===== config.mk =====
export PLATFORM = asap7
export DESIGN_NAME = uart_tx_mmio
export DESIGN_NICKNAME = d
export VERILOG_FILES = /design/src/rtl/uart_tx_mmio.sv
export SDC_FILE = /design/constraint.sdc
export NUM_CORES = 1
export LEC_CHECK = 0
export BUFFER_PORTS_ARGS = -buffer_cell BUFx2_ASAP7_75t_R
export CAP_MARGIN = 5
export CORE_UTILIZATION = 58
export CORNER = BC
export DETAILED_ROUTE_END_ITERATION = 6
export PLACE_DENSITY = 0.79
export SETUP_SLACK_MARGIN = 2.0
export SLEW_MARGIN = 25
export SYNTH_ARGS = -nofsm -noshare
export SYNTH_HDL_FRONTEND = slang
export SYNTH_SLANG_ARGS = --single-unit

===== constraint.sdc =====
# times in ps, capacitances in fF
create_clock -name clk -period 600 [get_ports clk]
set_clock_uncertainty 15 [all_clocks]
set_input_delay 30 -clock clk [delete_from_list [all_inputs] [get_ports clk]]
set_output_delay 30 -clock clk [all_outputs]
set_load 0.5 [all_outputs]

===== src/rtl/uart_tx_mmio.sv =====
`default_nettype none
// ============================================================================
//  Module      : uart_tx_mmio
//  Description : Memory-mapped 8N1 UART transmitter. CPU stores push bytes
//                into a circular TX FIFO; a serializer drains it onto
//                uart_tx. Loads return status and the baud divisor.
//  Revision    : 1.0 - initial release
// ============================================================================
module uart_tx_mmio #(
    parameter int CLKS_PER_BIT = 868,
    parameter int FIFO_DEPTH   = 8
) (
    input  logic        clk,
    input  logic        rst,
    input  logic        sel,
    input  logic [3:0]  addr,
    input  logic [31:0] wdata,
    input  logic [2:0]  funct3,
    input  logic        mem_write,
    output logic [31:0] rdata,
    output logic        uart_tx
);

    localparam int AW = $clog2(FIFO_DEPTH);

    typedef enum logic [1:0] {
        IDLE  = 2'd0,
        START = 2'd1,
        DATA  = 2'd2,
        STOP  = 2'd3
    } state_t;

    state_t        state;
    logic [7:0]    fifo_mem [FIFO_DEPTH];
    logic [AW-1:0] wr_ptr;
    logic [AW-1:0] rd_ptr;
    logic [AW:0]   count;
    logic          overflow;
    logic [15:0]   baud;
    logic [15:0]   divisor;
    logic [15:0]   bit_cnt;
    logic [2:0]    bit_idx;
    logic [7:0]    shreg;
    logic          tx_reg;

    logic          fifo_empty;
    logic          fifo_full;
    logic          wr_en;
    logic          push_req;
    logic          push;
    logic          pop;
    logic          ovf_set;
    logic          bit_done;
    logic          baud_wr;
    logic          status_wr;
    logic [7:0]    head;

    // Bits of the bus that carry no meaning for this peripheral.
    logic          unused_bits;
    assign unused_bits = ^{wdata[31:16], addr[1:0]};

    assign fifo_empty = (count == '0);
    assign fifo_full  = (count == (AW+1)'(FIFO_DEPTH));
    assign wr_en      = sel & mem_write;
    assign push_req   = wr_en & (addr[3:2] == 2'd0);
    assign status_wr  = wr_en & (addr[3:2] == 2'd1);
    // Byte stores to BAUD are ignored; only halfword and word stores land.
    assign baud_wr    = wr_en & (addr[3:2] == 2'd2) &
                        ((funct3 == 3'b001) | (funct3 == 3'b010));
    assign bit_done   = (bit_cnt == divisor - 16'd1);
    // The serializer takes a byte from IDLE, or at the end of STOP so frames
    // run back-to-back without an idle gap.
    assign pop        = ~fifo_empty & ((state == IDLE) | ((state == STOP) & bit_done));
    // A simultaneous pop frees a slot, so a push to a full FIFO is accepted.
    assign push       = push_req & (~fifo_full | pop);
    assign ovf_set    = push_req & fifo_full & ~pop;
    assign head       = fifo_mem[rd_ptr];
    assign uart_tx    = tx_reg;

    // FIFO storage; contents need no reset because count gates every read.
    always_ff @(posedge clk) begin
        if (push) begin
            fifo_mem[wr_ptr] <= wdata[7:0];
        end
    end

    // FIFO pointers and occupancy; pointers wrap naturally at the power-of-2 depth.
    always_ff @(posedge clk) begin
        if (rst) begin
            wr_ptr <= '0;
            rd_ptr <= '0;
            count  <= '0;
        end else begin
            if (push) wr_ptr <= wr_ptr + 1'b1;
            if (pop)  rd_ptr <= rd_ptr + 1'b1;
            case ({push, pop})
                2'b10:   count <= count + 1'b1;
                2'b01:   count <= count - 1'b1;
                default: count <= count;
            endcase
        end
    end

    // Sticky overflow flag (write-1-to-clear) and the baud divisor register.
    always_ff @(posedge clk) begin
        if (rst) begin
            overflow <= 1'b0;
            baud     <= 16'(CLKS_PER_BIT);
        end else begin
            if (ovf_set) begin
                overflow <= 1'b1;
            end else if (status_wr & wdata[3]) begin
                overflow <= 1'b0;
            end
            if (baud_wr) begin
                baud <= (wdata[15:0] == 16'd0) ? 16'd1 : wdata[15:0];
            end
        end
    end

    // 8N1 serializer; the divisor is latched per frame so BAUD writes only
    // affect frames popped afterwards.
    always_ff @(posedge clk) begin
        if (rst) begin
            state   <= IDLE;
            tx_reg  <= 1'b1;
            bit_cnt <= 16'd0;
            bit_idx <= 3'd0;
            shreg   <= 8'd0;
            divisor <= 16'd1;
        end else begin
            case (state)
                IDLE: begin
                    tx_reg  <= 1'b1;
                    bit_cnt <= 16'd0;
                    if (pop) begin
                        shreg   <= head;
                        divisor <= baud;
                        tx_reg  <= 1'b0;
                        state   <= START;
                    end
                end
                START: begin
                    if (bit_done) begin
                        bit_cnt <= 16'd0;
                        bit_idx <= 3'd0;
                        tx_reg  <= shreg[0];
                        state   <= DATA;
                    end else begin
                        bit_cnt <= bit_cnt + 16'd1;
                    end
                end
                DATA: begin
                    if (bit_done) begin
                        bit_cnt <= 16'd0;
                        if (bit_idx == 3'd7) begin
                            tx_reg <= 1'b1;
                            state  <= STOP;
                        end else begin
                            bit_idx <= bit_idx + 3'd1;
                            shreg   <= {1'b0, shreg[7:1]};
                            tx_reg  <= shreg[1];
                        end
                    end else begin
                        bit_cnt <= bit_cnt + 16'd1;
                    end
                end
                STOP: begin
                    if (bit_done) begin
                        bit_cnt <= 16'd0;
                        if (pop) begin
                            shreg   <= head;
                            divisor <= baud;
                            tx_reg  <= 1'b0;
                            state   <= START;
                        end else begin
                            tx_reg <= 1'b1;
                            state  <= IDLE;
                        end
                    end else begin
                        bit_cnt <= bit_cnt + 16'd1;
                    end
                end
                default: begin
                    tx_reg <= 1'b1;
                    state  <= IDLE;
                end
            endcase
        end
    end

    // Load data decode; zero whenever the peripheral is not selected.
    always_comb begin
        rdata = 32'd0;
        if (sel) begin
            case (addr[3:2])
                2'd1: begin
                    rdata[0]        = (state != IDLE);
                    rdata[1]        = fifo_full;
                    rdata[2]        = fifo_empty;
                    rdata[3]        = overflow;
                    rdata[7+AW:8]   = count[AW-1:0];
                end
                2'd2: begin
                    rdata[15:0] = baud;
                end
                default: begin
                    rdata = 32'd0;
                end
            endcase
        end
    end

endmodule
`default_nettype wire

After elaboration in Yosys (flattened, before gate mapping)
Memory sizes are Yosys's and may differ from the RTL's. A register that Yosys moved wholly into a read port is not among the register bits.
Cells that the tools add are included.
{ "word_totals": {"reg_bits": 73, "out_inout_bits": 33, "ram_bits": 64, "inputBits": 43, "n_memories": 1} }
{ "classes": {"n_mux": 40, "reduce_logical": 16, "n_eq_ne": 18, "n_addsub": 7, "n_bitwise": 17} }
{ "memory_table": {"columns": ["memory", "words", "word_bits", "read_ports", "rd_ports_with_merged_regs", "wr", "line_no", "text"], "rows": [
  ["fifo_mem", 8, 8, 1, 1, 1, "34", "logic [7:0] fifo_mem [FIFO_DEPTH];"]
]} }
{ "op_table": {"columns": ["operator", "count"], "rows": [
  ["two-way mux 16 bit", 5],
  ["case mux 16 bit (2 select lines)", 2],
  ["two-way mux 8 bit", 4],
  ["case mux 8 bit (3 select lines)", 1],
  ["adder 16 x 1 -> 16 bit, second input constant", 1],
  ["== test 16 bit", 1],
  ["logical NOT 16 bit", 1],
  ["case mux 4 bit (2 select lines)", 2],
  ["subtractor 16 x 1 -> 16 bit, second input constant", 1],
  ["two-way mux 3 bit", 5],
  ["!= test 2 bit, second input constant", 6],
  ["case mux 3 bit (2 select lines)", 2],
  ["bitwise AND 1 bit", 11],
  ["two-way mux 1 bit", 10],
  ["two-way mux 2 bit", 5],
  ["nonzero test 2 bit", 5],
  ["adder 3 x 1 -> 3 bit, second input constant", 3],
  ["== test 2 bit, second input constant", 4],
  ["case mux 2 bit (4 select lines)", 1],
  ["AND reduction 4 bit", 2],
  ["== test 2 x 1 -> 1 bit, second input constant", 3],
  ["two-way mux 5 bit", 1],
  ["AND reduction 5 bit", 1],
  ["adder 4 x 1 -> 4 bit, second input constant", 1],
  ["15 further kinds", 20]
]} }

Depth between registers and ports, before layout
Gate-level depths: netlist of run 1.
{ "logic_depth": {"depth_word": 9, "depth_mapped": 13} }

Least setup slack after synthesis of run 1
OpenSTA, ideal clock, no wires.
{ "synth_timing": {"kind": "reg-to-reg", "start": "register divisor[0]", "end": "register count[2]", "path_slack_ps": 253.1, "n_path_buf": 2, "stages_incl_launch_ff": 14, "arrival_ps": 321.3, "setup_time_ps": 10.6, "required_ps": 574.4, "period_less_slack_ps": 346.9, "path_cell_list": "DFFHQNx1 -> AND4x2 -> BUFx6f -> AND4x2 -> XNOR2x1 -> AND4x1 -> AND5x2 -> OA211x2 -> BUFx6f -> FAx1 -> INVx1 -> OR3x2 -> NOR2x1 -> OR4x2"} }
{ "synth_via": {"elab_chain_cells": 9, "word_cells_on_any_way": 11, "classes_between": "add/sub (1); eq/ne (3); mux (1); bitwise (5); reduce/logical (1)"} }
{ "synth_rtl": {"columns": ["element", "line_no", "text"], "rows": [
  ["from (decl)", "40", "logic [15:0] divisor;"],
  ["from (signal assigned)", "138", "divisor <= baud;"],
  ["from (signal assigned)", "173", "divisor <= baud;"],
  ["subtractor 16 x 1 -> 16 bit *", "70", "assign bit_done = (bit_cnt == divisor - 16'd1);"],
  ["== test 16 bit *", "70", null],
  ["bitwise AND 1 bit *", "73", "assign pop = ~fifo_empty & ((state == IDLE) | ((state == STOP) & bit_done));"],
  ["OR 1 bit *", "73", null],
  ["bitwise AND 1 bit *", "73", null],
  ["OR 1 bit", "75", "assign push = push_req & (~fifo_full | pop);"],
  ["bitwise AND 1 bit", "75", null],
  ["== test 2 x 1 -> 1 bit or == test 2 bit (tied branches)", "96", "case ({push, pop})"],
  ["case mux 4 bit (2 select lines) or nonzero test 2 bit (tied branches)", null, null],
  ["to (signal assigned)", "97", "2'b10: count <= count + 1'b1;"],
  ["to (signal assigned)", "98", "2'b01: count <= count - 1'b1;"],
  ["to (signal assigned)", "99", "default: count <= count;"],
  ["to (decl)", "37", "logic [AW:0] count;"]
]} }
Every way passes the cells marked *; elsewhere a longest branch is shown, timed or not.
A chain may end at the register's enable or synchronous reset.

Worst setup path after layout of run 1
{ "layout_timing": {"start": "register divisor[2]", "end": "register count[2]"} }
Same word-level chain as after synthesis.

==> metrics, run 1 <==
Hold Slack=3.98 ps; Power Density=13400 nW/um^2; DP HPWL=1380 um; per-cell routed wire length=2.07 um; Synth cell types=42; CTS Buffer Depth=2; area grow syn2layout=10.1%; DR WL M3=1080 um; Slew Limit Fails=0; final hold vios=0; synthesized-area fraction occupied by and/or/nand/nor cells=0.261; DRC Markers=0; max_cap viols=0; die width=15.7 um; Vias=7898; clock sinks=140; GR Overflow Total=0; DR WL M4=224 um; setup TNS=0 ps; global-route wire length before repair=3390 um; die area=245 um^2; layout cell share with drive strength beyond 1=0.316; CTS root buffer=BUFx4; nets@finish=979; Post-CTS Setup Bufs=0; Critical-path top delay cell=DFFHQNx1; leak pwr=78.2 nW; I/O Buffers=41; Adder-Cell Fraction of Synth Area=0.00189; pin count of the biggest net entering global routing=48; unrepaired setup endpoints after global routing=false; Post-synth ARST share=0; syn_area_per_cell=0.123 um^2; cell taking the most area after synthesis=DFFHQNx1; Post-Synthesis Cells=879; later-pin clock latency in the skew report=63 ps; status=complete, no violations; WS Path Type=flop to flop; Compound-Gate Fraction of Synth Area=0.228; Detailed Route WL=2170 um; Min-Delay Path Class=primary input to flop; reg2reg end=count[2]; via density per instance=7.54; initial core utilization=0.589; flop2flop setup slack=232 ps; Pwr Total=1.59 mW; Peak VDD IR=4.18 mV; DR iter-0 viols=193; hold depth=5; Reg clk slew, reported paths=11 ps; CTS tree=done; share of the synthesized area in the top cell type=0.377; largest family of logic cells by synthesized area=simple AND/OR/NAND/NOR gates; reg2reg start=divisor[2]; worst path required time=639 ps; fmax=2.72 GHz; largest cells by area after synthesis=DFFHQNx1, OA211x2, AO21x1, NAND2x1, AND3x1; CP max FO=14; n_diodes=0; crit path time final=368 ps; Hold Crit Start=mem_write; CP peak stage delay=50 ps; htree depth=4; Global Route Usage Sum=0.108; Seq cells post-synth=140; critical path endpoint category=flop; DP Cell Count=964; core box area=184 um^2; Finished Cell Area=119 um^2; Slew HR=0.279; vias in the first global route=6949; Critical Path Start Type=flop; io pins=76; depth of the most critical reg-to-reg path=11; Hold Path Sink=overflow; critical path's most frequent cell=OA211x2; Core Rows=50; fin worst setup slack=232 ps; period utilization=0.613; non-filler cells, final=1047; Seq/Total Area, Yosys=0.377; Placement Setup Slack=232 ps; Layout Utilization=0.649; Main synth FF type=DFFHQNx1; synthesized area=108 um^2; Worst Tran Pin Value=231 ps; xor and xnor fraction of the mapped netlist area=0.0372; Post-DRT Antenna Nets=0; Placer Congestion=0.546; first drt pass iteration count=4; yosys warns=1; Chip Height=15.7 um; Area after DPL=109 um^2; M2 Wirelength=805 um; cell breakdown of the critical path=AND4x2, OR3x4, OA211x2, OA211x2, AND5x2, OA211x2, FAx1, INVx1, OR3x2, NOR2x1, OR4x2; clock buffer count from CTS=17; CP arrival=407 ps; final setup fails=0
[area by class of cell]
type / instances / area [um^2]
flip-flops and latches: 140 / 40.8
inverters: 100 / 4.37
repair buffers: 96 / 7.04
fillers: 968 / 64.5
well taps: 100 / 2.92
tie cells: 16 / 0.700
multi-input cells: 564 / 57.2
clock inverters: 8 / 1.20
clock buffers: 23 / 4.94
[state kept, by name, summed over array words and instances (netlist names), named ones only]
name	cells
state	2
count	4
bit_cnt	16
fifo_mem	64
divisor	16
baud	16
overflow	1
bit_idx	3
rd_ptr	3
shreg	8
wr_ptr	3
uart_tx	1
[power by group]
part	total (mW)	switching (mW)	internal, mW
registers	0.536	0.0650	0.471
logic	0.659	0.325	0.333
clock network	0.397	0.156	0.241
total	1.59	0.546	1.05
[cell usage after synthesis (4+ instances only)]
library cell,instances
AND2x2,24
XOR2x2,10
NOR2x1,24
OAI22x1,9
OA211x2,70
OA21x2,25
DFFHQNx1,140
XNOR2x2,14
OAI21x1,8
AND5x1,6
AND3x1,56
AO21x1,91
AND4x1,16
BUFx3,6
INVx1,100
OR3x1,48
OR4x1,6
NAND2x1,90
BUFx2,63
NAND3x1,4
OR5x1,5
OR2x2,15
AOI21x1,21
[layout by cell type (no fill, tap or decap), drive strengths merged, types with 5 or more instances in the layout]
cell type and instances:
AND2 24, AND3 57, AND4 19, AND5 7, AO21 92, AOI21 21, BUF 119, DFFHQN 140
INV 106, NAND2 90, NOR2 24, OA21 25, OA211 70, OAI21 8, OAI22 9, OR2 15
OR3 53, OR4 7, OR5 5, TIELO 16, XNOR2 15, XOR2 10
[logic make-up after synthesis]
group                    count (synthesis)
AND/OR/NAND/NOR                        306
flip-flops                             140
XOR/XNOR                                25
buffers and inverters                  174
AO/OA/AOI/OAI                          232
adder cells (fa/ha/maj)                  1
other                                    1
[critical path, delay by kind of cell, from the launching register on]
kind / cells / cell delay [ps]
adders and majority gates: 1 / 28
and+or+nand+nor: 6 / 151
AOI/OAI and AO/OA: 3 / 96
DFF: 1 / 50
buffers and inverters: 1 / 13
[how the worst max path moves through the flow]
stage / end / slack (ps) / start / depth (start not counted)
global route: count[2] / 225 / divisor[0] / 11
finish: count[2] / 232 / divisor[2] / 11
floorplan: count[2] / 253 / divisor[0] / 13
global placement: count[2] / 234 / divisor[2] / 11
CTS: count[2] / 236 / divisor[2] / 11
detailed placement: count[2] / 232 / divisor[0] / 11
[timing repair]
item	CTS	global route
hold buffers	52	0
resized for setup	0	0
endpoints found under the hold margin	88	0
[metal layers]
layer  vias to the layer above  share of wire  track usage
M4                          63           0.10       0.0229
M5                           0          0.029       0.0311
M1                        3088              -            -
M2                        4262           0.37        0.250
M7                           -              0            0
M6                           0              0            0
M3                         485           0.50        0.219
No activity file was read; power rests on OpenSTA's default activity.
==> run 2: changes to the inputs <==
==> constraint.sdc (replaced) <==
# times in ps, capacitances in fF
create_clock -name clk -period 340 [get_ports clk]
set_clock_uncertainty 15 [all_clocks]
set_input_delay 17 -clock clk [delete_from_list [all_inputs] [get_ports clk]]
set_output_delay 17 -clock clk [all_outputs]
set_load 0.5 [all_outputs]
==> run 2 against run 1 <==
Against the previous run: die area stayed put; sequential cell count stayed put; utilization is 2.0 points higher; hold slack worse by 2.5 ps; combinational power is 88% higher; cell count is 4.3% higher; design area is 3.1% higher; clock-buffer cell count is 4 lower; register-to-register slack worse by 220 ps; largest power group unchanged.
==> metrics, run 2 (synthesized netlist as in run 1, its figures left out) <==
cell breakdown of the critical path=AND4x2, AND3x1, XNOR2x2, OA211x2, AND5x2, OA21x2, BUFx6f, OR3x1, BUFx2, AOI21x1, BUFx2; crit path time final=328 ps (-39.5 ps); die width=15.7 um (unchanged); P_int=1.82 mW (+74%); max_cap viols=0 (unchanged); cts repair resizes=0 (unchanged); CTS root buffer=BUFx4; first drt pass iteration count=4 (unchanged); CP max FO=14 (unchanged); kind of cell adding the most delay to the critical path=simple AND/OR/NAND/NOR gates; Finished Cell Area=123 um^2 (+3.1%); Worst Tran Pin Value=148 ps (-82.2 ps); period utilization=0.965 (+0.352); pin count of the biggest net entering global routing=47 (-2.1%); CTS Buffer Depth=2 (unchanged); die area=245 um^2 (unchanged); area taken by multi-input logic gates=57.2 um^2 (unchanged); Post-CTS Setup Bufs=0 (unchanged); DR iter-0 viols=173 (-10%); depth of the most critical reg-to-reg path=11 (unchanged); hold buffers post-CTS=73 (+40%); clock buffer count from CTS=17 (unchanged); unrepaired setup endpoints after global routing=false; I/O Buffers=41 (unchanged); DRC Markers=0 (unchanged); n_diodes=0 (unchanged); Chip Height=15.7 um (unchanged); proportion of power drawn by combinational gates=0.440 (+0.026); global-route wire length before repair=3460 um (+1.9%); Core Rows=50 (unchanged); worst path required time=381 ps (-258 ps); core box area=184 um^2 (unchanged); Min-Delay Path Class=primary input to flop; CP arrival=370 ps (-37 ps); Power Density=23000 nW/um^2 (+72%); hold depth=5 (unchanged); Hold Crit Start=addr[2]; per-cell routed wire length=1.99 um (-4.0%); reg2reg start=divisor[0]; CTS tree=done; Reg with most FFs=fifo_mem; Slew HR=0.536 (+0.257); Placer Congestion=0.555 (+1.7%); register area=40.8 um^2 (unchanged); Critical Path Start Type=flop; Layout Utilization=0.669 (+0.0201); Layout fillers=954 (-1.4%); max reg flops=64 (unchanged); flop2flop setup slack=12 ps (-221 ps); GR Overflow Total=0 (unchanged); Reg clk slew, reported paths=13 ps (+2 ps); leak pwr=81.9 nW (+4.7%); Hold Slack=1.46 ps (-2.52 ps); critical path endpoint category=flop; final setup fails=0 (unchanged); Critical-path top delay cell=AND4x2; Clock power frac=0.234 (-0.016); most frequent cells in the layout=DFFHQNx1, BUFx2, INVx1; status=complete, no violations; later-pin clock latency in the skew report=66 ps (+3 ps); Reg power frac=0.327 (-0.010); area grow syn2layout=13.5%; WS Path Type=flop to flop; reg2reg end=overflow; switch share=0.356 (+0.0128); DP HPWL=1430 um (+3.4%); critical path's most frequent cell=BUFx2; clock sinks=140 (unchanged); layout cell share with drive strength beyond 1=0.347 (+0.0310); CP peak stage delay=46 ps (-4 ps); Global Route Usage Sum=0.108 (+0.000760); Area after DPL=111 um^2 (+1.8%); nets@finish=1023 (+4.5%); Post-DRT Antenna Nets=0 (unchanged); Hold Path Sink=baud[9]; via density per instance=7.37 (-2.2%); htree depth=4 (unchanged); Detailed Route WL=2170 um (about the same); Slew Limit Fails=0 (unchanged); final hold vios=0 (unchanged); switching power=1.01 mW (+84%); io pins=76 (unchanged); Peak VDD IR=9.27 mV (+120%); commonest non-fill, non-tap cell in the layout=DFFHQNx1; initial core utilization=0.589 (unchanged); Vias=8053 (+2.0%); fmax=3.05 GHz (+12%); Pwr Total=2.83 mW (+78%); vias in the first global route=7210 (+3.8%); WP buf/inv=3 (+2)
==> run 2: cell types whose count changed in the layout (fill, tap and decap cells not counted), moves of 2 or more <==
cell / change
BUFx3: +17
INVx5: +4
BUFx6f: +3
BUFx4f: -2
BUFx12: -2
BUFx2: +25
INVx3: -2
==> run 2: worst max path at each step <==
stage / startpoint / slack [ps] / cells past startpoint / to
5_1_grt: divisor[0] / 6 / 11 / overflow
3_5_place_dp: divisor[0] / 14 / 11 / count[2]
2_1_floorplan: divisor[2] / -4 / 13 / count[2]
4_1_cts: divisor[0] / 14 / 11 / overflow
3_3_place_gp: divisor[0] / 16 / 11 / count[2]
6_report: divisor[0] / 12 / 11 / overflow
==> run 2: through the flow <==
stage,TNS [ps],setup WS (ps),cells
global placement,0,16.1,984
detailed placement,0,13.9,984
floorplan,-4.39,-4.39,894
finish,0,11.8,1092
global route,0,6.05,1092
CTS,0,14.2,1089
==> run 2: worst register-to-register path, delay by kind of cell, from the launching register on <==
family / cells / stage delay (ps)
and+or+nand+nor: 4 / 119
AOI/OAI and AO/OA: 3 / 66
buffers and inverters: 3 / 54
DFF: 1 / 40
xor gates and xnor gates: 1 / 28
==> run 2: power by group through the flow <==
stage	logic, mW	clock network [mW]	registers, mW
global placement	1.21	0	0.944
global route	1.29	0.681	0.932
floorplan	1.11	0	0.941
finish	1.24	0.660	0.924
detailed placement	1.22	0	0.945
CTS	1.24	0.661	0.925
==> run 2: cell type report <==
cell class,instances,area share
clock buffer,19,0.0316
timing repair buffer,140,0.0872
multi-input combinational,564,0.466
inverter,100,0.0356
clock inverter,13,0.0185
tie,16,0.00569
sequential,140,0.332
tap,100,0.0237
==> run 2: per-layer routing <==
layer | vias to the layer above | share of wire | wire [um] | global-route usage
M2 | 4378 | 0.39 | 837 | 0.251
M1 | 3176 | - | - | -
M7 | - | 0 | 0 | 0
M6 | 0 | 0 | 0 | 0
M4 | 59 | 0.089 | 194 | 0.0258
M5 | 0 | 0.029 | 64 | 0.0285
M3 | 440 | 0.49 | 1070 | 0.220
